This design was run with modified .lib files in place of the original ASAP7 PDK's. Gate delays, capacitances and power were changed (see the excerpt below), so these are not the results of the original ASAP7. The PDK's .lef, .gds and wire RC files are unchanged.

### src/rtl/seq_mag_comparator_pkg.sv
// Shared types and helpers for the slice-serial magnitude comparator.
package seq_mag_comparator_pkg;

  localparam int unsigned SLICE = 4;

  typedef enum logic [1:0] {
    IDLE = 2'd0,
    CMP  = 2'd1,
    DONE = 2'd2
  } state_t;

  typedef struct packed {
    logic gt;
    logic lt;
    logic eq;
  } cmp_res_t;

  // 74LS85-style cascade resolution used when every slice compared equal.
  function automatic cmp_res_t resolve_cascade(input logic gt_in, input logic lt_in,
                                               input logic eq_in);
    cmp_res_t r;
    if (eq_in) begin
      r = '{gt: 1'b0, lt: 1'b0, eq: 1'b1};
    end else begin
      r = '{gt: ~lt_in, lt: ~gt_in, eq: 1'b0};
    end
    return r;
  endfunction

endpackage

### src/rtl/slice_cmp4.sv
// Combinational 4-bit unsigned magnitude compare.
module slice_cmp4
  import seq_mag_comparator_pkg::*;
(
  input  logic [SLICE-1:0] a,
  input  logic [SLICE-1:0] b,
  output logic             gt_c,
  output logic             lt_c,
  output logic             eq_c
);

  always_comb begin
    gt_c = (a > b);
    lt_c = (a < b);
    eq_c = (a == b);
  end

endmodule

### src/rtl/seq_mag_comparator.sv
// Sequential magnitude comparator: one 4-bit slice per cycle, MSB slice first,
// early exit on the first differing slice, cascade inputs resolve full equality.
module seq_mag_comparator
  import seq_mag_comparator_pkg::*;
#(
  parameter int unsigned WIDTH = 16
) (
  input  logic                             clk,
  input  logic                             rst,
  input  logic                             in_valid,
  output logic                             in_ready,
  input  logic [WIDTH-1:0]                 a,
  input  logic [WIDTH-1:0]                 b,
  input  logic                             signed_mode,
  input  logic                             gt_in,
  input  logic                             lt_in,
  input  logic                             eq_in,
  output logic                             out_valid,
  input  logic                             out_ready,
  output logic                             a_gt_b,
  output logic                             a_lt_b,
  output logic                             a_eq_b,
  output logic [$clog2(WIDTH/4+1)-1:0]     slices_used
);

  localparam int unsigned NSLICE = WIDTH / SLICE;
  localparam int unsigned SU_W   = $clog2(NSLICE + 1);
  localparam int unsigned IDX_W  = (NSLICE > 1) ? $clog2(NSLICE) : 1;
  localparam logic [IDX_W-1:0] IDX_TOP = IDX_W'(NSLICE - 1);

  state_t           state, state_n;
  logic [IDX_W-1:0] idx, idx_n;
  logic [WIDTH-1:0] a_q, b_q;
  logic             signed_q;
  cmp_res_t         casc_q;
  cmp_res_t         res_q, res_n;
  logic [SU_W-1:0]  su_n;
  logic             in_ready_n, out_valid_n;
  logic             load;

  logic [SLICE-1:0] slice_a, slice_b;
  logic             s_gt, s_lt, s_eq;

  // Slice mux; signed mode flips the sign bit of the MSB slice only.
  always_comb begin
    slice_a = SLICE'(a_q >> (SLICE * 32'(idx)));
    slice_b = SLICE'(b_q >> (SLICE * 32'(idx)));
    if (signed_q && (idx == IDX_TOP)) begin
      slice_a[SLICE-1] = ~slice_a[SLICE-1];
      slice_b[SLICE-1] = ~slice_b[SLICE-1];
    end
  end

  slice_cmp4 u_slice_cmp4 (
    .a    (slice_a),
    .b    (slice_b),
    .gt_c (s_gt),
    .lt_c (s_lt),
    .eq_c (s_eq)
  );

  always_ff @(posedge clk or posedge rst) begin
    if (rst) begin
      state       <= IDLE;
      idx         <= '0;
      a_q         <= '0;
      b_q         <= '0;
      signed_q    <= 1'b0;
      casc_q      <= '0;
      res_q       <= '0;
      slices_used <= '0;
      in_ready    <= 1'b1;
      out_valid   <= 1'b0;
    end else begin
      state       <= state_n;
      idx         <= idx_n;
      res_q       <= res_n;
      slices_used <= su_n;
      in_ready    <= in_ready_n;
      out_valid   <= out_valid_n;
      if (load) begin
        a_q      <= a;
        b_q      <= b;
        signed_q <= signed_mode;
        casc_q   <= '{gt: gt_in, lt: lt_in, eq: eq_in};
      end
    end
  end

  always_comb begin
    state_n     = state;
    idx_n       = idx;
    res_n       = res_q;
    su_n        = slices_used;
    in_ready_n  = in_ready;
    out_valid_n = out_valid;
    load        = 1'b0;

    case (state)
      IDLE: begin
        if (in_valid && in_ready) begin
          load       = 1'b1;
          idx_n      = IDX_TOP;
          in_ready_n = 1'b0;
          state_n    = CMP;
        end
      end

      CMP: begin
        if (!s_eq) begin
          res_n       = '{gt: s_gt, lt: s_lt, eq: 1'b0};
          su_n        = SU_W'(NSLICE - 32'(idx));
          out_valid_n = 1'b1;
          state_n     = DONE;
        end else if (idx != '0) begin
          idx_n = idx - 1'b1;
        end else begin
          res_n       = resolve_cascade(casc_q.gt, casc_q.lt, casc_q.eq);
          su_n        = SU_W'(NSLICE);
          out_valid_n = 1'b1;
          state_n     = DONE;
        end
      end

      DONE: begin
        if (out_ready) begin
          out_valid_n = 1'b0;
          in_ready_n  = 1'b1;
          state_n     = IDLE;
        end
      end

      default: begin
        out_valid_n = 1'b0;
        in_ready_n  = 1'b1;
        state_n     = IDLE;
      end
    endcase
  end

  assign a_gt_b = res_q.gt;
  assign a_lt_b = res_q.lt;
  assign a_eq_b = res_q.eq;

endmodule

### config.mk
export PLATFORM = asap7
export DESIGN_NAME = seq_mag_comparator
export DESIGN_NICKNAME = d
export VERILOG_FILES = /design/src/rtl/seq_mag_comparator_pkg.sv /design/src/rtl/slice_cmp4.sv /design/src/rtl/seq_mag_comparator.sv
export SDC_FILE = /design/constraint.sdc
export NUM_CORES = 1
export LEC_CHECK = 0
export BUFFER_PORTS_ARGS = -buffer_cell BUFx2_ASAP7_75t_R
export CORE_MARGIN = 0.75
export CORE_UTILIZATION = 30
export CORNER = TC
export CTS_CLUSTER_DIAMETER = 30
export DETAILED_ROUTE_END_ITERATION = 8
export GPL_TIMING_DRIVEN = 0
export PLACE_DENSITY = 0.5
export SLEW_MARGIN = 20
export SYNTH_ARGS = -nofsm -noshare
export SYNTH_HDL_FRONTEND = slang
export SYNTH_HIERARCHICAL = 1
export SYNTH_MINIMUM_KEEP_SIZE = 0
export SYNTH_SLANG_ARGS = --single-unit
export TC_NLDM_LIB_FILES = /design/modified/asap7sc7p5t_AO_RVT_TT_nldm_211120.lib /design/modified/asap7sc7p5t_INVBUF_RVT_TT_nldm_220122.lib /design/modified/asap7sc7p5t_OA_RVT_TT_nldm_211120.lib /design/modified/asap7sc7p5t_SIMPLE_RVT_TT_nldm_211120.lib /design/modified/asap7sc7p5t_SEQ_RVT_TT_nldm_220123.lib
### constraint.sdc
# times in ps, capacitances in fF
create_clock -name clk -period 1300 [get_ports clk]
set_input_delay 130 -clock clk [delete_from_list [all_inputs] [get_ports clk]]
set_output_delay 130 -clock clk [all_outputs]
set_load 0.5 [all_outputs]
### asap7_excerpts/config.mk
# From asap7/config.mk (excerpt)
# The design's config.mk overrides what is set with ?=.
export DONT_USE_CELLS          = *x1p*_ASAP7* *xp*_ASAP7*
export DONT_USE_CELLS          += SDF* ICG*
export IO_PLACER_H             ?= M4
export IO_PLACER_V             ?= M5
export PLACE_DENSITY ?= 0.60
export MIN_ROUTING_LAYER       ?= M2
export MIN_CLK_ROUTING_LAYER   ?= M4
export MAX_ROUTING_LAYER       ?= M7
### asap7_excerpts/tech.lef
# From asap7/lef/asap7_tech_1x_201209.lef (excerpt)
LAYER M1
  TYPE ROUTING ;
  DIRECTION VERTICAL ;
  PITCH 0.036 ;
  WIDTH 0.018 ;
END M1
LAYER M2
  TYPE ROUTING ;
  DIRECTION HORIZONTAL ;
  WIDTH 0.018 ;
  PITCH 0.045 0.036 ;
END M2
LAYER M3
  TYPE ROUTING ;
  DIRECTION VERTICAL ;
  PITCH 0.036 ;
  WIDTH 0.018 ;
END M3
LAYER M4
  TYPE ROUTING ;
  DIRECTION HORIZONTAL ;
  PITCH 0.048 ;
  WIDTH 0.024 ;
END M4
LAYER M5
  TYPE ROUTING ;
  DIRECTION VERTICAL ;
  PITCH 0.048 ;
  WIDTH 0.024 ;
END M5
LAYER M6
  TYPE ROUTING ;
  DIRECTION HORIZONTAL ;
  PITCH 0.064 ;
  WIDTH 0.032 ;
END M6
LAYER M7
  TYPE ROUTING ;
  DIRECTION VERTICAL ;
  PITCH 0.064 ;
  WIDTH 0.032 ;
  TYPE ROUTING ;
  DIRECTION VERTICAL ;
END M7
# From asap7/lef/asap7sc7p5t_28_R_1x_220121a.lef (excerpt)
SITE asap7sc7p5t
  CLASS CORE ;
  SIZE 0.054 BY 0.270 ;
END asap7sc7p5t
### asap7_excerpts/setRC.tcl
# From asap7/setRC.tcl (excerpt)
# kohm/um and fF/um, for estimates until the routed wires are extracted.
set_layer_rc -layer M2 -resistance 4.62311E-02 -capacitance 1.84542E-01
set_layer_rc -layer M3 -resistance 3.63251E-02 -capacitance 1.53955E-01
set_layer_rc -layer M4 -resistance 2.03083E-02 -capacitance 1.89434E-01
set_layer_rc -layer M5 -resistance 1.93005E-02 -capacitance 1.71593E-01
set_layer_rc -layer M6 -resistance 1.18619E-02 -capacitance 1.76146E-01
set_layer_rc -layer M7 -resistance 1.25311E-02 -capacitance 1.47030E-01
set_wire_rc -signal -resistance 3.23151E-02 -capacitance 1.73323E-01
set_wire_rc -clock -resistance 5.13971E-02 -capacitance 1.44549E-01
### asap7_excerpts/modified/cells.lib
/* modified .lib (not the original values) */
/* An excerpt, not the whole library; the values are the modified ones that the flow read. It holds,
   for a selection of cell families, the type with the most instances after synthesis of run 1. Some
   cells of the worst setup path after synthesis of run 1 are included. Some of that path's arcs
   have their delay table, with only the index points near the path's slews and loads. Of an arc's
   conditions, only those that set its delay on the path are kept. Further tables are examples, with
   their first few index points only. Units and nominal conditions, the same in each file, are given
   once. Other cells, attributes and tables are omitted. */
/* /design/modified/asap7sc7p5t_AO_RVT_TT_nldm_211120.lib (modified) */
library (asap7sc7p5t_AO_RVT_TT_nldm_211120) {
  delay_model : table_lookup;
  capacitive_load_unit (1,ff);
  leakage_power_unit : "1pW";
  time_unit : "1ps";
  voltage_unit : "1V";
  input_threshold_pct_fall : 50;
  input_threshold_pct_rise : 50;
  nom_voltage : 0.7;
  output_threshold_pct_fall : 50;
  output_threshold_pct_rise : 50;
  slew_lower_threshold_pct_fall : 10;
  slew_lower_threshold_pct_rise : 10;
  slew_upper_threshold_pct_fall : 90;
  slew_upper_threshold_pct_rise : 90;
  lu_table_template (delay_template_7x7_x1) {
    variable_1 : input_net_transition;
    variable_2 : total_output_net_capacitance;
  }
  cell (AO21x1_ASAP7_75t_R) {
    area : 0.08748;
    leakage_power () {
      value : 52.1732;
    }
    pin (Y) {
      direction : output;
      function : "(A1 * A2) + (B)";
      max_capacitance : 46.08;
    }
    pin (A1) {
      direction : input;
      capacitance : 0.695031;
      rise_capacitance : 0.695031;
      fall_capacitance : 0.684349;
    }
    pin (A2) {
      direction : input;
      capacitance : 0.712525;
      rise_capacitance : 0.712525;
      fall_capacitance : 0.712012;
    }
    pin (B) {
      direction : input;
      capacitance : 0.713421;
      rise_capacitance : 0.705637;
      fall_capacitance : 0.713421;
    }
  }
  cell (AO32x1_ASAP7_75t_R) {
    area : 0.11664;
    pin (Y) {
      direction : output;
      function : "(A1 * A2 * A3) + (B1 * B2)";
      max_capacitance : 46.08;
      timing () {
        related_pin : "B1";
        timing_sense : positive_unate;
        timing_type : combinational;
        when : "(A1 * A2 * !A3 * B2)";
        cell_rise (delay_template_7x7_x1) {
          index_1 ("40, 80");
          index_2 ("0.72, 1.44");
          values ( \
            "62.1846, 69.7068", \
            "76.6042, 84.3919" \
          );
        }
      }
    }
    pin (A1) {
      direction : input;
      capacitance : 0.627999;
      rise_capacitance : 0.623139;
      fall_capacitance : 0.627999;
    }
    pin (A2) {
      direction : input;
      capacitance : 0.52109;
      rise_capacitance : 0.52109;
      fall_capacitance : 0.516478;
    }
    pin (A3) {
      direction : input;
      capacitance : 0.581659;
      rise_capacitance : 0.581659;
      fall_capacitance : 0.576314;
    }
    pin (B1) {
      direction : input;
      capacitance : 0.553814;
      rise_capacitance : 0.553814;
      fall_capacitance : 0.553796;
    }
    pin (B2) {
      direction : input;
      capacitance : 0.501416;
      rise_capacitance : 0.501416;
      fall_capacitance : 0.494343;
    }
  }
}
/* /design/modified/asap7sc7p5t_INVBUF_RVT_TT_nldm_220122.lib (modified) */
library (asap7sc7p5t_INVBUF_RVT_TT_nldm_211120) {
  lu_table_template (delay_template_7x7_x1) {
    variable_1 : input_net_transition;
    variable_2 : total_output_net_capacitance;
  }
  cell (BUFx3_ASAP7_75t_R) {
    area : 0.08748;
    leakage_power () {
      value : 149.384;
    }
    pin (Y) {
      direction : output;
      function : "A";
      max_capacitance : 92.16;
      timing () {
        related_pin : "A";
        timing_sense : positive_unate;
        timing_type : combinational;
        cell_fall (delay_template_7x7_x1) {
          index_1 ("20, 40");
          index_2 ("2.88, 5.76, 11.52");
          values ( \
            "37.0817, 42.7984, 52.7484", \
            "46.7531, 52.6594, 62.9064" \
          );
        }
      }
    }
    pin (A) {
      direction : input;
      capacitance : 0.692549;
      rise_capacitance : 0.692549;
      fall_capacitance : 0.692523;
    }
  }
  cell (INVx1_ASAP7_75t_R) {
    area : 0.04374;
    leakage_power () {
      value : 21.9983;
    }
    pin (Y) {
      direction : output;
      function : "!A";
      max_capacitance : 46.08;
      timing () {
        related_pin : "A";
        timing_sense : negative_unate;
        timing_type : combinational;
        cell_rise (delay_template_7x7_x1) {
          index_1 ("20, 40");
          index_2 ("5.76, 11.52, 23.04");
          values ( \
            "46.4142, 78.7098, 143.724", \
            "57.1455, 89.3936, 154.151" \
          );
        }
      }
    }
    pin (A) {
      direction : input;
      capacitance : 0.681921;
      rise_capacitance : 0.681921;
      fall_capacitance : 0.681612;
    }
  }
}
/* /design/modified/asap7sc7p5t_OA_RVT_TT_nldm_211120.lib (modified) */
library (asap7sc7p5t_OA_RVT_TT_nldm_211120) {
  lu_table_template (delay_template_7x7_x1) {
    variable_1 : input_net_transition;
    variable_2 : total_output_net_capacitance;
  }
  power_lut_template (power_template_7x7_x1) {
    variable_1 : input_transition_time;
    variable_2 : total_output_net_capacitance;
  }
  cell (OA21x2_ASAP7_75t_R) {
    area : 0.10206;
    leakage_power () {
      value : 99.5803;
    }
    pin (Y) {
      direction : output;
      function : "(A1 * B) + (A2 * B)";
      max_capacitance : 92.16;
      internal_power () {
        related_pin : "B";
        when : "(!A1 * A2)";
        rise_power (power_template_7x7_x1) {
          index_1 ("5, 10, 20");
          index_2 ("1.44, 2.88, 5.76");
          values ( \
            "0.278044, 0.29148, 0.305112", \
            "0.272116, 0.285148, 0.299128", \
            "0.265418, 0.27145, 0.286635" \
          );
        }
      }
    }
    pin (A1) {
      direction : input;
      capacitance : 0.75437;
      rise_capacitance : 0.744117;
      fall_capacitance : 0.75437;
    }
    pin (A2) {
      direction : input;
      capacitance : 0.795452;
      rise_capacitance : 0.794137;
      fall_capacitance : 0.795452;
    }
    pin (B) {
      direction : input;
      capacitance : 0.778809;
      rise_capacitance : 0.778809;
      fall_capacitance : 0.768551;
    }
  }
  cell (OAI21x1_ASAP7_75t_R) {
    area : 0.11664;
    pin (Y) {
      direction : output;
      function : "(!A1 * !A2) + (!B)";
      max_capacitance : 46.08;
      timing () {
        related_pin : "A2";
        timing_sense : negative_unate;
        timing_type : combinational;
        cell_fall (delay_template_7x7_x1) {
          index_1 ("80, 160");
          index_2 ("0.72, 1.44");
          values ( \
            "26.8542, 32.623", \
            "34.0037, 41.702" \
          );
        }
      }
    }
    pin (A1) {
      direction : input;
      capacitance : 1.51286;
      rise_capacitance : 1.51286;
      fall_capacitance : 1.49199;
    }
    pin (A2) {
      direction : input;
      capacitance : 1.2954;
      rise_capacitance : 1.2954;
      fall_capacitance : 1.29529;
    }
    pin (B) {
      direction : input;
      capacitance : 1.70094;
      rise_capacitance : 1.69803;
      fall_capacitance : 1.70094;
    }
  }
}
/* /design/modified/asap7sc7p5t_SIMPLE_RVT_TT_nldm_211120.lib (modified) */
library (asap7sc7p5t_SIMPLE_RVT_TT_nldm_211120) {
  lu_table_template (delay_template_7x7_x1) {
    variable_1 : input_net_transition;
    variable_2 : total_output_net_capacitance;
  }
  power_lut_template (power_template_7x7_x1) {
    variable_1 : input_transition_time;
    variable_2 : total_output_net_capacitance;
  }
  cell (AND3x1_ASAP7_75t_R) {
    area : 0.08748;
    leakage_power () {
      value : 59.4484;
    }
    pin (Y) {
      direction : output;
      function : "(A * B * C)";
      max_capacitance : 46.08;
    }
    pin (A) {
      direction : input;
      capacitance : 0.731296;
      rise_capacitance : 0.730486;
      fall_capacitance : 0.731296;
    }
    pin (B) {
      direction : input;
      capacitance : 0.685739;
      rise_capacitance : 0.685739;
      fall_capacitance : 0.670965;
    }
    pin (C) {
      direction : input;
      capacitance : 0.68484;
      rise_capacitance : 0.68484;
      fall_capacitance : 0.668703;
    }
  }
  cell (AND4x1_ASAP7_75t_R) {
    area : 0.10206;
    pin (Y) {
      direction : output;
      function : "(A * B * C * D)";
      max_capacitance : 46.08;
      timing () {
        related_pin : "A";
        timing_sense : positive_unate;
        timing_type : combinational;
        cell_rise (delay_template_7x7_x1) {
          index_1 ("10, 20");
          index_2 ("0.72, 1.44");
          values ( \
            "41.0471, 47.2649", \
            "44.9526, 51.111" \
          );
        }
      }
    }
    pin (A) {
      direction : input;
      capacitance : 0.737329;
      rise_capacitance : 0.735894;
      fall_capacitance : 0.737329;
    }
    pin (B) {
      direction : input;
      capacitance : 0.685126;
      rise_capacitance : 0.685126;
      fall_capacitance : 0.67105;
    }
    pin (C) {
      direction : input;
      capacitance : 0.681137;
      rise_capacitance : 0.681137;
      fall_capacitance : 0.664752;
    }
    pin (D) {
      direction : input;
      capacitance : 0.704046;
      rise_capacitance : 0.704046;
      fall_capacitance : 0.687954;
    }
  }
  cell (MAJx2_ASAP7_75t_R) {
    area : 0.13122;
    leakage_power () {
      value : 106.186;
    }
    pin (Y) {
      direction : output;
      function : "(A * B) + (A * C) + (B * C)";
      max_capacitance : 92.16;
      timing () {
        related_pin : "A";
        timing_sense : positive_unate;
        timing_type : combinational;
        cell_rise (delay_template_7x7_x1) {
          index_1 ("5, 10");
          index_2 ("1.44, 2.88");
          values ( \
            "40.7782, 48.0141", \
            "43.554, 50.7755" \
          );
        }
      }
    }
    pin (A) {
      direction : input;
      capacitance : 0.567737;
      rise_capacitance : 0.567391;
      fall_capacitance : 0.567737;
    }
    pin (B) {
      direction : input;
      capacitance : 1.07132;
      rise_capacitance : 1.06283;
      fall_capacitance : 1.07132;
    }
    pin (C) {
      direction : input;
      capacitance : 0.91106;
      rise_capacitance : 0.91106;
      fall_capacitance : 0.910269;
    }
  }
  cell (NAND2x1_ASAP7_75t_R) {
    area : 0.08748;
    leakage_power () {
      value : 43.793;
    }
    pin (Y) {
      direction : output;
      function : "(!A) + (!B)";
      max_capacitance : 46.08;
      timing () {
        related_pin : "A";
        timing_sense : negative_unate;
        timing_type : combinational;
        cell_rise (delay_template_7x7_x1) {
          index_1 ("5, 10, 20");
          index_2 ("0.72, 1.44, 2.88");
          values ( \
            "12.7638, 16.4098, 23.521", \
            "14.8738, 18.6394, 25.7269", \
            "19.3734, 23.068, 30.2434" \
          );
        }
      }
      internal_power () {
        related_pin : "B";
        rise_power (power_template_7x7_x1) {
          index_1 ("5, 10, 20");
          index_2 ("0.72, 1.44, 2.88");
          values ( \
            "0.222979, 0.231849, 0.239033", \
            "0.214207, 0.221157, 0.229195", \
            "0.205529, 0.210817, 0.218827" \
          );
        }
      }
    }
    pin (A) {
      direction : input;
      capacitance : 0.930772;
      rise_capacitance : 0.930772;
      fall_capacitance : 0.896733;
    }
    pin (B) {
      direction : input;
      capacitance : 0.930911;
      rise_capacitance : 0.929512;
      fall_capacitance : 0.930911;
    }
  }
  cell (NOR2x1_ASAP7_75t_R) {
    area : 0.08748;
    leakage_power () {
      value : 50.8789;
    }
    pin (Y) {
      direction : output;
      function : "(!A * !B)";
      max_capacitance : 46.08;
      timing () {
        related_pin : "A";
        timing_sense : negative_unate;
        timing_type : combinational;
        cell_rise (delay_template_7x7_x1) {
          index_1 ("5, 10");
          index_2 ("0.72, 1.44");
          values ( \
            "9.49606, 12.3667", \
            "11.0345, 13.9278" \
          );
        }
      }
    }
    pin (A) {
      direction : input;
      capacitance : 1.42193;
      rise_capacitance : 1.36852;
      fall_capacitance : 1.42193;
    }
    pin (B) {
      direction : input;
      capacitance : 1.4444;
      rise_capacitance : 1.4444;
      fall_capacitance : 1.44089;
    }
  }
  cell (OR2x2_ASAP7_75t_R) {
    area : 0.08748;
    leakage_power () {
      value : 72.0893;
    }
    pin (Y) {
      direction : output;
      function : "(A) + (B)";
      max_capacitance : 92.16;
      timing () {
        related_pin : "A";
        timing_sense : positive_unate;
        timing_type : combinational;
        cell_rise (delay_template_7x7_x1) {
          index_1 ("5, 10");
          index_2 ("1.44, 2.88");
          values ( \
            "22.9888, 27.1807", \
            "25.1808, 29.3924" \
          );
        }
      }
    }
    pin (A) {
      direction : input;
      capacitance : 0.532053;
      rise_capacitance : 0.520231;
      fall_capacitance : 0.532053;
    }
    pin (B) {
      direction : input;
      capacitance : 0.546802;
      rise_capacitance : 0.546802;
      fall_capacitance : 0.545537;
    }
  }
  cell (TIEHIx1_ASAP7_75t_R) {
    area : 0.04374;
    leakage_power () {
      value : 0.797918;
    }
    pin (H) {
      direction : output;
      function : "1";
    }
  }
  cell (XNOR2x2_ASAP7_75t_R) {
    area : 0.16038;
    leakage_power () {
      value : 208.153;
    }
    pin (Y) {
      direction : output;
      function : "(A * B) + (!A * !B)";
      max_capacitance : 92.16;
      timing () {
        related_pin : "B";
        timing_sense : negative_unate;
        timing_type : combinational;
        when : "!A";
        cell_rise (delay_template_7x7_x1) {
          index_1 ("20, 40, 80");
          index_2 ("1.44, 2.88");
          values ( \
            "58.9, 64.8493", \
            "67.8042, 73.7482", \
            "80.111, 86.0683" \
          );
        }
      }
    }
    pin (A) {
      direction : input;
      capacitance : 1.18664;
      rise_capacitance : 1.18144;
      fall_capacitance : 1.18664;
    }
    pin (B) {
      direction : input;
      capacitance : 1.14722;
      rise_capacitance : 1.14722;
      fall_capacitance : 1.01964;
    }
  }
}
/* /design/modified/asap7sc7p5t_SEQ_RVT_TT_nldm_220123.lib (modified) */
library (asap7sc7p5t_SEQ_RVT_TT_nldm_220123) {
  lu_table_template (delay_template_7x7) {
    variable_1 : input_net_transition;
    variable_2 : total_output_net_capacitance;
  }
  power_lut_template (passive_power_template_7x1) {
    variable_1 : input_transition_time;
  }
  cell (DFFASRHQNx1_ASAP7_75t_R) {
    area : 0.37908;
    leakage_power () {
      value : 196.217;
    }
    pin (QN) {
      direction : output;
      function : "IQN";
      max_capacitance : 46.08;
      timing () {
        related_pin : "CLK";
        timing_sense : non_unate;
        timing_type : rising_edge;
        cell_fall (delay_template_7x7) {
          index_1 ("5, 10");
          index_2 ("0.72, 1.44, 2.88, 5.76");
          values ( \
            "52.8395, 58.7143, 67.8883, 81.4518", \
            "54.5681, 60.4565, 69.6349, 83.1982" \
          );
        }
      }
    }
    pin (CLK) {
      direction : input;
      capacitance : 0.64343;
      rise_capacitance : 0.64343;
      fall_capacitance : 0.640923;
      internal_power () {
        when : "(!D * !RESETN * !SETN * !QN)";
        rise_power (passive_power_template_7x1) {
          index_1 ("5, 10, 20");
          values ( \
            "0.38183, 0.377674, 0.370696" \
          );
        }
      }
    }
    pin (D) {
      direction : input;
      capacitance : 0.780734;
      rise_capacitance : 0.780734;
      fall_capacitance : 0.776669;
    }
    pin (RESETN) {
      direction : input;
      capacitance : 1.02831;
      rise_capacitance : 1.02831;
      fall_capacitance : 1.02488;
    }
    pin (SETN) {
      direction : input;
      capacitance : 1.50044;
      rise_capacitance : 1.49736;
      fall_capacitance : 1.50044;
    }
    ff (IQN,IQNN) {
      clear : "!SETN";
      clocked_on : "CLK";
      next_state : "!D";
      preset : "!RESETN";
    }
  }
}
(results with the modified .lib)
After elaboration in Yosys (flattened, before gate mapping):

Cells that the tools add are included.

* input port bits: 40
* word-level logic and storage cells: 71
* register bits: 48
* output and inout bits: 8

* equal/unequal tests: 10
* reduce and logical (&&, ||, !) cells: 10
* add/sub/neg operators: 2
* multiplexer cells: 25
* $lt $le $gt $ge: 2
* shifts and indexed selects: 2
* bitwise gates (word level): 6

Operators by type and width (number)
* $shr 16x4->4: 2
* $mux 3: 5
* $mux 2: 7
* $ne 2x2->1 const B: 5
* $mux 1: 9
* $reduce_and 3->1: 3
* $not 1->1: 6
* $pmux 1 s3: 2
* $pmux 2 s3: 1
* $eq 2x2->1 const B: 2
* $eq 4x4->1: 1
* $gt 4x4->1: 1
* $lt 4x4->1: 1
* $pmux 2 s2: 1
* $reduce_and 4->1: 1
* $reduce_bool 2->1: 2
* $ne 3x3->1 const B: 1
* $sub 3x2->3 const A: 1
* $eq 2x1->1 const B: 1
* $logic_and 1x1->1: 2
* $logic_not 2->1: 1
* $reduce_and 2->1: 1
* $sub 2x1->2 const B: 1

Longest topological paths before layout:

Gate-level depths: netlist of run 1.

* word-level depth: 6
* mapped depth: 12

Cells and area by module:

Netlist of run 1, hierarchy kept.

By module, submodules not included
* seq_mag_comparator: area an instance 35.604 sq um, sequential area each 18.196 sq um, cells each 235, times used 1
* slice_cmp4: area an instance 1.954 sq um, sequential area each 0.000 sq um, cells each 18, times used 1

Least setup slack after synthesis of run 1:

OpenSTA, ideal clock, no wires.

* path kind: register -> register
* start point: register idx[1]
* end point: register res_q (netlist bit a_eq_b)
* path buffers: 2
* period minus slack after synthesis: 689.6 ps
* arrival time: 664.3 ps
* required time: 1274.8 ps
* stages on the path, launching flop included: 11
* path slack: 610.4 ps
* cell sequence: DFFASRHQNx1 -> BUFx3 -> INVx1 -> OAI21x1 -> AO21x1 -> XNOR2x2 -> AND2x4 -> AND4x1 -> BUFx2 -> AO211x2 -> AO32x1

RTL lines
* start, declared: line seq_mag_comparator.sv:32 `logic [IDX_W-1:0] idx, idx_n;`
* start signal, assigned: line seq_mag_comparator.sv:76 `idx <= idx_n;`
* $shr 16x4->4 (*): line seq_mag_comparator.sv:47 `slice_b = SLICE'(b_q >> (SLICE * 32'(idx)));`
* named net slice_b[2]: line seq_mag_comparator.sv:41 `logic [SLICE-1:0] slice_a, slice_b;`
* $eq 4x4->1 (*): line slice_cmp4.sv:15 `eq_c = (a == b);`
* named net s_eq: line seq_mag_comparator.sv:42 `logic s_gt, s_lt, s_eq;`
* $ne 2x2->1 (no line)
* $reduce_and 2->1 (no line)
* end signal, assigned: line seq_mag_comparator.sv:77 `res_q <= res_n;`
* end, declared: line seq_mag_comparator.sv:36 `cmp_res_t res_q, res_n;`

Mark *: on every way through the listed nets, which the timed path passes. The rest lies on a longest branch.
A chain may end at the register's enable or synchronous reset.

Worst setup path in the final report of run 1:

* start point: register idx[1]
* end point: register slices_used[0]

* cells in the longest elaborated chain, start to end: 6

RTL lines
* $shr 16x4->4 or $eq 2x2->1 (tied branches): line seq_mag_comparator.sv:46, seq_mag_comparator.sv:48
* $not 1->1 or $logic_and 1x1->1 (tied branches): line seq_mag_comparator.sv:49, seq_mag_comparator.sv:48
* $mux 1 (*): line seq_mag_comparator.sv:48 `if (signed_q && (idx == IDX_TOP)) begin`
* named net slice_a[3]: line seq_mag_comparator.sv:41
* $eq 4x4->1 (*): line slice_cmp4.sv:15
* named net s_eq: line seq_mag_comparator.sv:42
* $ne 2x2->1 (no line)
* $reduce_and 2->1 (no line)
* end signal, assigned: line seq_mag_comparator.sv:78 `slices_used <= su_n;`
* end, declared: line seq_mag_comparator.sv:23 `output logic [$clog2(WIDTH/4+1)-1:0] slices_used`

Marks and branches as above.

Cells and area after synthesis of run 1, for the excerpt's cell types:

Cells by type
* DFFASRHQNx1: number 48, area of all instances 18.196 sq um
* NAND2x1: number 44, area of all instances 3.849 sq um
* OA21x2: number 40, area of all instances 4.082 sq um
* INVx1: number 23, area of all instances 1.006 sq um
* OR2x2: number 15, area of all instances 1.312 sq um
* AO21x1: number 13, area of all instances 1.137 sq um
* OAI21x1: number 9, area of all instances 1.050 sq um
* AO32x1: number 4, area of all instances 0.467 sq um
* BUFx3: number 4, area of all instances 0.350 sq um
* XNOR2x2: number 3, area of all instances 0.481 sq um
* MAJx2: number 3, area of all instances 0.394 sq um
* AND3x1: number 3, area of all instances 0.262 sq um
* AND4x1: number 1, area of all instances 0.102 sq um
* NOR2x1: number 1, area of all instances 0.087 sq um
* TIEHIx1: number 1, area of all instances 0.044 sq um
* other types (17): number 41, area of all instances 4.738 sq um
* all cells: number 253, area of all instances 37.558 sq um

Worst setup path after synthesis of run 1, arc by arc:

OpenSTA, ideal clock, no wires.

* path kind: register -> register
* launch clock arrival: 0.0 ps

Arcs
* DFFASRHQNx1: timing arc CLK to QN, edge in and out rise to fall, input slew 0.0 ps, load 2.21 fF, arc delay 61.9 ps
* BUFx3: timing arc A to Y, edge in and out fall to fall, input slew 33.7 ps, load 5.56 fF, arc delay 49.1 ps
* INVx1: timing arc A to Y, edge in and out fall to rise, input slew 26.9 ps, load 12.19 fF, arc delay 86.2 ps
* OAI21x1: timing arc A2 to Y, edge in and out rise to fall, input slew 155.5 ps, load 0.71 fF, arc delay 33.5 ps
* AO21x1: timing arc A2 to Y, edge in and out fall to fall, input slew 43.1 ps, load 2.33 fF, arc delay 66.4 ps
* XNOR2x2: timing arc B to Y, edge in and out fall to rise, input slew 39.2 ps, load 1.27 fF, arc delay 66.8 ps
* AND2x4: timing arc A to Y, edge in and out rise to rise, input slew 22.9 ps, load 2.80 fF, arc delay 34.3 ps
* AND4x1: timing arc A to Y, edge in and out rise to rise, input slew 17.4 ps, load 0.59 fF, arc delay 42.8 ps
* BUFx2: timing arc A to Y, edge in and out rise to rise, input slew 20.2 ps, load 5.61 fF, arc delay 47.8 ps
* AO211x2: timing arc A1 to Y, edge in and out rise to rise, input slew 43.4 ps, load 7.64 fF, arc delay 100.2 ps
* AO32x1: timing arc B1 to Y, edge in and out rise to rise, input slew 74.8 ps, load 0.78 fF, arc delay 75.4 ps

* arrival time: 664.3 ps
* required time: 1274.7 ps
* path slack: 610.4 ps

(results with the modified .lib)
==> impl_metrics.yaml, run 1 <==
outcome:
  status: "finished, final reports clean"
timing:
  rsz0062_at_grt: "no"
  setup_viol: 0
  hold_viol_final: 0
  tightest_slew_ps: 192
  max_freq_ghz: 1.34
  relSlewSlack_pct: 40.1
  layout_setup_ws_ps: 552
  skew_ps: 6.69
  slew_viol_final: 0
  post-route-min-period_ps: 748
  tns_ps: 0
  post-route-period-util_pct: 57.6
global_routing:
  overflow: 0
  grt_usage_pct: 5.70
  grt_first_pass_wirelength_um: 1160
  grt_max_degree: 21
  grt_pass1_vias: 2429
clock_tree:
  clk_transition_reported_paths_ps: 49
  numClockSinks: 48
  clock_path_buffers: 2
  post-cts-setup-buffers: 0
  cts_max_level: 2
  ctsResizeCount: 0
  root_buffer: "BUFx4"
  cts_buffers: 5
  cts_tree: "built"
  clk_latency_ps: 97
  holdBufCountCts: 0
worst_setup_path:
  cp_data_arrival_time_ps: 831
  ff2ff_path_depth: 10
  crit_path_end_kind: "register"
  critPathMaxFanout: 10
  rrSetupSlack_ps: 552
  path_buf_inv: 3
  crit_type: "register to register"
  crit_slowest_cell: "AO211x2"
  crit_chain: "BUFx3, INVx1, OAI21x1, AO21x1, XNOR2x2, AND2x4, AND4x1, BUFx2, AO211x2, AO32x1"
  cpPeakStageDelay_ps: 107
  required_ps: 1383
  crit_family: "compound AO/OA/AOI/OAI gates"
  worstReg2RegStart: "idx[1]"
  r2r-end: "slices_used[0]"
  worstSetupStartpointType: "register"
routing:
  drc_errors: 0
  avgViaCountPerCell: 5.68
  antenna_left: 0
  wl_m3_um: 343
  routed-wl-m4_um: 41
  first_iter_violations: 56
  vias: 2493
  wirelength_m2_um: 311
  first_pass_iters: 4
  wl_per_cell_um: 1.62
  wirelength_um: 713
floorplan:
  coreArea_um2: 124
  die_h_um: 12.7
  dieArea_um2: 161
  pin_count: 48
  num_rows: 41
  start_util_pct: 30.4
  die_w_um: 12.7
final_layout:
  fill_cells: 650
  multiInputGateArea_um2: 16.3
  area_growth_pct: 24.8
  nets: 396
  n_antenna_cell: 0
  regArea_um2: 18.2
  finalInstanceArea_um2: 46.9
  layout-drive-gt1-share_pct: 43.4
placed_design:
  place_worst_setup_slack_ps: 549
  place_area_um2: 45.9
  gp_congestion: 0.540
  io_buffer_count: 47
  hpwl_um: 557
power_and_ir_drop:
  power_frac_comb_pct: 51.6
  peakVddDrop_mv: 1.94
  switching_share_pct: 31.9
  p_per_area_nw_per_um2: 6480
  power_frac_clock_pct: 9.9
  seqPwrFrac_pct: 38.5
  p_leak_nw: 21.0
  power.net_switching_w: 0.0000968
  power.internal_w: 0.000207
min_path:
  hold_class: "primary input to asynchronous set/reset pin"
logic_synthesis:
  yosysUniqueCellTypes: 32
  yosysWarningCount: 33
  ys.flop_type: "DFFASRHQNx1"
  ys_ff_latch: 48
  avgSynthCellArea_um2: 0.148
  yosys-top-cells-count: "48 x DFFASRHQNx1, 44 x NAND2x1, 40 x OA21x2"
  synth_seq_area_share_pct: 48.4
  synth_area_leaders: "DFFASRHQNx1 48%, OA21x2 11%, NAND2x1 10%"
  synth_area_um2: 37.6
  synthArstFlopShare_pct: 100
  yosys.area.top_type_share_pct: 48.4
  synth.most_common_cell: "DFFASRHQNx1"
  synth_top_area_cell: "DFFASRHQNx1"
  synthCells: 253
job:
  cap_violations: 0
==> routing by layer <==
layer / part of all wire (%) / global-route usage (%) / up-vias
M7: 0 / 0 / -
M6: 0 / 0 / 0
M5: 2.2 / 1.42 / 0
M4: 5.8 / 1.85 / 24
M3: 48 / 11.5 / 107
M2: 44 / 13.1 / 1374
M1: - / - / 988
==> power groups by stage <==
stage          combinational [W]  clock (W)  sequential, W
2_1_floorplan           0.000142          0       0.000118
3_3_place_gp            0.000156          0       0.000120
3_5_place_dp            0.000157          0       0.000120
4_1_cts                 0.000158  0.0000308       0.000117
5_1_grt                 0.000164  0.0000320       0.000118
6_report                0.000157  0.0000300       0.000117
==> final cells by class <==
class                   count  area share [%]
plain buffers              14            3.55
inverters                  28            2.89
multi-input cells         162            34.8
clock buffers               6            1.77
clock inverters             2           0.249
tie cells                  48            4.48
flip-flops and latches     48            38.8
well taps                  82            5.10
repair buffers             49            8.30
==> metrics by stage <==
| step | power, W | utilization, % | instances | hold slack [ps] |
|---|---|---|---|---|
| floorplan | 0.000260 | - | 300 | 65.7 |
| global placement | 0.000276 | 36.7 | 429 | 67.5 |
| detailed placement | 0.000277 | 37.1 | 431 | 68.6 |
| CTS | 0.000306 | 37.9 | 439 | 62.3 |
| global route | 0.000314 | 37.9 | 439 | 60.7 |
| finish | 0.000304 | 37.9 | 439 | 63.1 |
==> cell usage in the layout (no fill, tap or decap), types with 2 or more instances in the layout <==
master,n
AND2x2,2
AND2x4,2
AND3x1,3
AO21x1,13
AO32x1,4
AOI21x1,2
BUFx12,2
BUFx12f,2
BUFx2,51
BUFx3,4
BUFx4,5
BUFx4f,3
DFFASRHQNx1,48
INVx1,22
INVx2,6
MAJx2,3
NAND2x1,44
OA211x2,8
OA21x2,40
OAI21x1,9
OR2x2,15
OR3x1,3
OR4x1,3
TIEHIx1,48
XNOR2x2,3
XOR2x2,2
==> state kept, by name, summed over array words and instances (netlist names) <==
signal       flops
state            2
a_gt_b           1
b_q             16
idx              2
signed_q         1
casc_q           3
a_eq_b           1
a_lt_b           1
in_ready         1
slices_used      3
a_q             16
out_valid        1
==> worst reg2reg max path: stages (launching register included) <==
cell and delay [ps]:
DFFASRHQNx1 78, BUFx3 53, INVx1 106, OAI21x1 40
AO21x1 70, XNOR2x2 68, AND2x4 36, AND4x1 44
BUFx2 50, AO211x2 108, AO32x1 81
==> cell families after synthesis <==
family	Yosys count	synth area share [%]
flops	48	48.4
fa+ha+maj	3	1.05
other cells	1	0.116
simple gates	75	18.0
xor+xnor	5	2.14
buf+inv	42	7.96
compound gates	79	22.3
==> worst max path at each step <==
stage,cells after the start,start,end,slack [ps]
2_1_floorplan,10,idx[1],a_eq_b,610
3_3_place_gp,10,idx[1],slices_used[0],553
3_5_place_dp,10,idx[1],slices_used[0],549
4_1_cts,10,idx[1],slices_used[0],543
5_1_grt,10,idx[1],a_eq_b,519
6_report,10,idx[1],slices_used[0],552
Power figures use the tool's default switching activity.
==> inputs of run 2 (changes only) <==
==> constraint.sdc (replaced) <==
# times in ps, capacitances in fF
create_clock -name clk -period 740 [get_ports clk]
set_input_delay 74 -clock clk [delete_from_list [all_inputs] [get_ports clk]]
set_output_delay 74 -clock clk [all_outputs]
set_load 0.5 [all_outputs]
(results with the modified .lib)
==> run 2 against run 1 <==
  * Setup slack got worse by 520 ps
  * Clock power rose by 76%
  * Via count shrank 0.52%
  * Die area unchanged
  * Power grew 76%
  * Hold slack lost 56 ps
  * Critical path depth rose by 2
  * Clock-buffer cell count did not move
  * Combinational power is 75% higher
  * Wire length unchanged
  * Critical endpoint is now idx[0]
  * Largest power group unchanged
==> impl_metrics.yaml, run 2 (synthesis results as in run 1) <==
outcome:
  status: "finished, final reports clean"
global_routing:
  grt_use_m3_pct: 11.5
  grt_usage_pct: 5.70
  grt_first_pass_wirelength_um: 1160
  grt_use_m2_pct: 13.1
  grt_pass1_vias: 2431
  gr-max-usage-layer: "M2"
  grt_max_degree: 21
  overflow: 0
  m4_usage_pct: 1.85
worst_setup_path:
  crit_path_end_kind: "register"
  ff2ff_path_depth: 12
  cp_data_arrival_time_ps: 788
  worstReg2RegStart: "idx[1]"
  worstSetupStartpointType: "register"
  r2r-end: "idx[0]"
  crit_type: "register to register"
  rrSetupSlack_ps: 35
  critPathMaxFanout: 10
  required_ps: 822
final_layout:
  regArea_um2: 18.2
  mostFrequentLayoutCells: "51 x BUFx2, 48 x DFFASRHQNx1, 48 x TIEHIx1"
  final_common_cell: "BUFx2"
  multiInputGateArea_um2: 16.3
  fill_cells: 649
  layout.cells.non_filler: 441
  top_regs: "a_q x16, b_q x16"
  area_growth_pct: 25.3
  layout-drive-gt1-share_pct: 44.0
  n_antenna_cell: 0
  nets: 398
  finalInstanceArea_um2: 47.1
timing:
  setup_viol: 0
  max_freq_ghz: 1.42
  relSlewSlack_pct: 65.4
  skew_ps: 7.00
  slew_viol_final: 0
  post-route-period-util_pct: 95.3
  tns_ps: 0
  post-route-min-period_ps: 705
  hold_viol_final: 0
  tightest_slew_ps: 111
  rsz0062_at_grt: "no"
power_and_ir_drop:
  peakVddDrop_mv: 3.41
  power.net_switching_w: 0.000170
  power_frac_comb_pct: 51.6
  power_frac_clock_pct: 9.9
  seqPwrFrac_pct: 38.5
  switching_share_pct: 31.9
  p_per_area_nw_per_um2: 11300
  power.internal_w: 0.000363
  p_leak_nw: 21.3
placed_design:
  hpwl_um: 557
  gp_congestion: 0.540
  io_buffer_count: 47
  place_area_um2: 45.9
  placedCellCount: 431
clock_tree:
  clock_path_buffers: 2
  clk_transition_reported_paths_ps: 49
  root_buffer: "BUFx4"
  cts_tree: "built"
  clk_latency_ps: 97
  holdBufCountCts: 0
  cts_max_level: 2
  numClockSinks: 48
  cts_buffers: 5
floorplan:
  dieArea_um2: 161
  die_w_um: 12.7
  num_rows: 41
  start_util_pct: 30.4
  coreArea_um2: 124
  die_h_um: 12.7
  pin_count: 48
routing:
  wl_per_cell_um: 1.62
  first_pass_iters: 3
  drc_errors: 0
  vias: 2480
  avgViaCountPerCell: 5.62
  antenna_left: 0
  first_iter_violations: 58
  wirelength_um: 713
min_path:
  hold_class: "primary input to asynchronous set/reset pin"
job:
  cap_violations: 0
run 2: cell types whose count changed in the layout (fill, tap and decap cells not counted):
cell   change
INVx1      -1
INVx2      +1
BUFx3      +2
run 2: power by group through the flow:
stage	Clock, W	Sequential (W)	Combinational (W)
6_report	0.0000528	0.000205	0.000275
5_1_grt	0.0000562	0.000208	0.000288
4_1_cts	0.0000542	0.000206	0.000277
3_5_place_dp	0	0.000210	0.000277
3_3_place_gp	0	0.000211	0.000274
2_1_floorplan	0	0.000207	0.000250
run 2: area by class of cell:
cell class | count | area share, %
tie | 48 | 4.46
clock inverter | 2 | 0.248
clock buffer | 6 | 1.77
buffer | 14 | 3.53
tap | 82 | 5.08
inverter | 28 | 2.91
sequential | 48 | 38.7
timing repair buffer | 51 | 8.64
multi-input combinational | 162 | 34.7
run 2: layer usage:
metal	vias up	share of wire [%]	wire [µm]
M4	24	5.8	41
M1	992	-	-
M2	1358	43	310
M3	106	48	344
M5	0	2.2	16
M6	0	0	0
M7	-	0	0
run 2: through the flow:
stage | worst slack (ps) | power (W) | hold WS (ps) | util [%]
6_report | 34.7 | 0.000533 | 7.33 | 38.0
5_1_grt | 7.55 | 0.000552 | 4.68 | 38.0
4_1_cts | 4.87 | 0.000537 | 6.34 | 37.9
3_5_place_dp | -10.6 | 0.000487 | 68.6 | 37.1
3_3_place_gp | -6.69 | 0.000486 | 67.5 | 36.7
2_1_floorplan | 50.4 | 0.000457 | 65.7 | -
run 2: how the worst max path moves through the flow:
stage	slack (ps)	cells after the start	end	start
finish	35	12	idx[0]	idx[1]
CTS	5	10	slices_used[0]	idx[1]
global route	8	12	idx[0]	idx[1]
floorplan	50	10	a_eq_b	idx[1]
detailed placement	-11	10	slices_used[0]	idx[1]
global placement	-7	10	slices_used[0]	idx[1]
run 2: what timing repair did:
action                                 CTS  global route
setup buffers                            0             2
pin swaps                                0             1
setup endpoints to repair                3             3
endpoints found under the hold margin    0             0
gates resized for setup                  1             0
run 2: critical path, stage by stage, from the launching register on:
cell and delay (ps):
DFFASRHQNx1 78, BUFx2 67, BUFx3 65, OA211x2 58, AO21x1 60, XNOR2x2 67, AND2x4 35, AND4x1 43
BUFx2 50, INVx1 45, OR4x1 56, AND3x2 34, AOI21x1 26
==> inputs of run 3 (changes only) <==
--- a/config.mk
+++ b/config.mk
@@ -16,7 +16,5 @@
 export SLEW_MARGIN = 20
 export SYNTH_ARGS = -nofsm -noshare
 export SYNTH_HDL_FRONTEND = slang
-export SYNTH_HIERARCHICAL = 1
-export SYNTH_MINIMUM_KEEP_SIZE = 0
 export SYNTH_SLANG_ARGS = --single-unit
 export TC_NLDM_LIB_FILES = /design/modified/asap7sc7p5t_AO_RVT_TT_nldm_211120.lib /design/modified/asap7sc7p5t_INVBUF_RVT_TT_nldm_220122.lib /design/modified/asap7sc7p5t_OA_RVT_TT_nldm_211120.lib /design/modified/asap7sc7p5t_SIMPLE_RVT_TT_nldm_211120.lib /design/modified/asap7sc7p5t_SEQ_RVT_TT_nldm_220123.lib
(results with the modified .lib)
==> run 3 against run 2 <==
  * Setup slack improved by 110 ps
  * Utilization is 0.54 points higher
  * Flip-flop and latch count unchanged
  * First-iteration DRC count fell by 28%
  * Clock-buffer cell count down 1
  * Design area fell by 2.0%
  * Global-route usage increased by 0.48 points
  * Power down 12%
  * Highest routed layer unchanged
==> impl_metrics.yaml, run 3 <==
outcome:
  status: "finished, final reports clean"
power_and_ir_drop:
  p_leak_nw: 19.4
  p_per_area_nw_per_um2: 10200
  power_frac_comb_pct: 48.5
  switching_share_pct: 31.3
  power.internal_w: 0.000323
  power_frac_clock_pct: 9.1
  seqPwrFrac_pct: 42.4
  power.net_switching_w: 0.000147
  peakVddDrop_mv: 3.22
timing:
  post-route-min-period_ps: 600
  max_freq_ghz: 1.67
  rsz0062_at_grt: "no"
  relSlewSlack_pct: 67.3
  hold_viol_final: 0
  slew_viol_final: 0
  tns_ps: 0
  tightest_slew_ps: 104
  post-route-period-util_pct: 81.1
  setup_viol: 0
  layout_setup_ws_ps: 140
  skew_ps: 6.88
worst_setup_path:
  crit_slowest_cell: "DFFASRHQNx1"
  worstSetupStartpointType: "register"
  required_ps: 815
  ff2ff_path_depth: 8
  cp_data_arrival_time_ps: 676
  crit_chain: "INVx5, OA211x2, AO21x2, XNOR2x1, OR5x1, BUFx6f, OAI21x1, AO32x2"
  r2r-end: "a_eq_b"
  cpPeakStageDelay_ps: 107
  worstReg2RegStart: "idx[1]"
  crit_path_end_kind: "register"
  crit_type: "register to register"
  rrSetupSlack_ps: 140
  critPathMaxFanout: 9
logic_synthesis:
  synth.most_common_cell: "DFFASRHQNx1"
  synthCells: 252
  yosysUniqueCellTypes: 34
  synth_seq_area_share_pct: 49.1
  synth_comb_area_leader: "compound AO/OA/AOI/OAI gates"
  synth_xor_area_share_pct: 1.34
  synthArstFlopShare_pct: 100
  synth_area_leaders: "DFFASRHQNx1 49%, OA21x2 10%, NAND2x1 8.7%"
  synth_top_area_cell: "DFFASRHQNx1"
  synth_simple_gate_area_share_pct: 14.9
  synth_adder_area_share_pct: 0.709
  ys.flop_type: "DFFASRHQNx1"
  synth_area_um2: 37.0
  yosys-top-cells-count: "48 x DFFASRHQNx1, 37 x NAND2x1, 37 x OA21x2"
  avgSynthCellArea_um2: 0.147
  yosys.area.top_type_share_pct: 49.1
  yosysWarningCount: 1
  ys_ff_latch: 48
  synth_compound_gate_area_share_pct: 26.5
floorplan:
  dieArea_um2: 159
  coreArea_um2: 120
  num_rows: 40
  start_util_pct: 31.0
  die_w_um: 12.6
  die_h_um: 12.6
  pin_count: 48
clock_tree:
  holdBufCountCts: 0
  ctsResizeCount: 0
  numClockSinks: 48
  root_buffer: "BUFx4"
  cts_buffers: 5
  cts_max_level: 2
  cts_tree: "built"
  clock_path_buffers: 2
  clk_transition_reported_paths_ps: 48
  clk_latency_ps: 97
  post-cts-setup-buffers: 0
routing:
  first_pass_iters: 2
  vias: 2570
  antenna_left: 0
  first_iter_violations: 42
  avgViaCountPerCell: 5.89
  drc_errors: 0
  wl_per_cell_um: 1.78
  wirelength_um: 774
final_layout:
  area_growth_pct: 24.5
  n_antenna_cell: 0
  nets: 395
  layout-drive-gt1-share_pct: 39.0
  final_common_cell: "BUFx2"
  mostFrequentLayoutCells: "56 x BUFx2, 48 x DFFASRHQNx1, 48 x TIEHIx1"
  top_regs: "a_q x16, b_q x16"
global_routing:
  grt_usage_pct: 6.18
  grt_max_degree: 20
  overflow: 0
  grt_first_pass_wirelength_um: 1250
  grt_pass1_vias: 2489
placed_design:
  hpwl_um: 586
  io_buffer_count: 47
  gp_congestion: 0.551
  place_worst_setup_slack_ps: 149
min_path:
  hold_class: "primary input to asynchronous set/reset pin"
job:
  cap_violations: 0
## run 3: worst max path at each step
| stage | cells after the start | slack [ps] | to | from |
|---|---|---|---|---|
| after detailed placement | 8 | 149 | a_eq_b | idx[1] |
| after CTS | 8 | 141 | a_eq_b | idx[1] |
| after floorplan | 8 | 190 | a_eq_b | idx[1] |
| final | 8 | 140 | a_eq_b | idx[1] |
| after global routing | 8 | 124 | a_eq_b | idx[1] |
| after global placement | 8 | 147 | a_eq_b | idx[1] |
## run 3: critical path, delay by kind of cell (launching register included)
kind,cells,cell delay (ps)
simple gates,1,70
flops,1,107
xor+xnor,1,58
buf+inv,2,79
compound gates,4,260
## run 3: final cells by class
class                      count  area [µm²]
buffer                        14        1.24
clock buffer                   5       0.510
clock inverter                 3       0.146
fill                         646        73.4
inverter                      32        1.49
multi-input combinational    157        16.1
sequential                    48        18.2
tap                           80        2.33
tie                           48        2.10
timing repair buffer          49        4.01
## run 3: power by group through the flow
| stage | logic, W | registers [W] | clock network, W |
|---|---|---|---|
| 6_report | 0.000228 | 0.000200 | 0.0000428 |
| 3_5_place_dp | 0.000228 | 0.000205 | 0 |
| 2_1_floorplan | 0.000205 | 0.000202 | 0 |
| 3_3_place_gp | 0.000226 | 0.000206 | 0 |
| 5_1_grt | 0.000238 | 0.000202 | 0.0000464 |
| 4_1_cts | 0.000229 | 0.000200 | 0.0000442 |
## run 3: cell families after synthesis
family / count (synthesis)
and+or+nand+nor: 62
other: 1
DFF: 48
AOI/OAI and AO/OA: 90
buffers and inverters: 46
xor gates and xnor gates: 3
adders and majority gates: 2
## run 3: layer usage
metal | up-vias | wire length (µm) | share of wire, % | GRT usage, %
M7 | - | 0 | 0 | 0
M6 | 0 | 0 | 0 | 0
M5 | 0 | 34 | 4.4 | 2.42
M4 | 31 | 50 | 6.5 | 1.80
M3 | 123 | 360 | 47 | 11.6
M2 | 1422 | 329 | 43 | 14.7
M1 | 994 | - | - | -
## run 3: metrics by stage
step	instances	utilization (%)	area (µm²)	hold slack, ps	power [W]
after detailed placement	428	38.0	45.5	72.7	0.000433
final	436	38.6	46.1	5.06	0.000470
after floorplan	299	-	39.1	69.5	0.000407
after global routing	436	38.6	46.1	0.506	0.000486
after CTS	436	38.6	46.1	3.77	0.000473
after global placement	426	37.5	44.8	72.1	0.000432
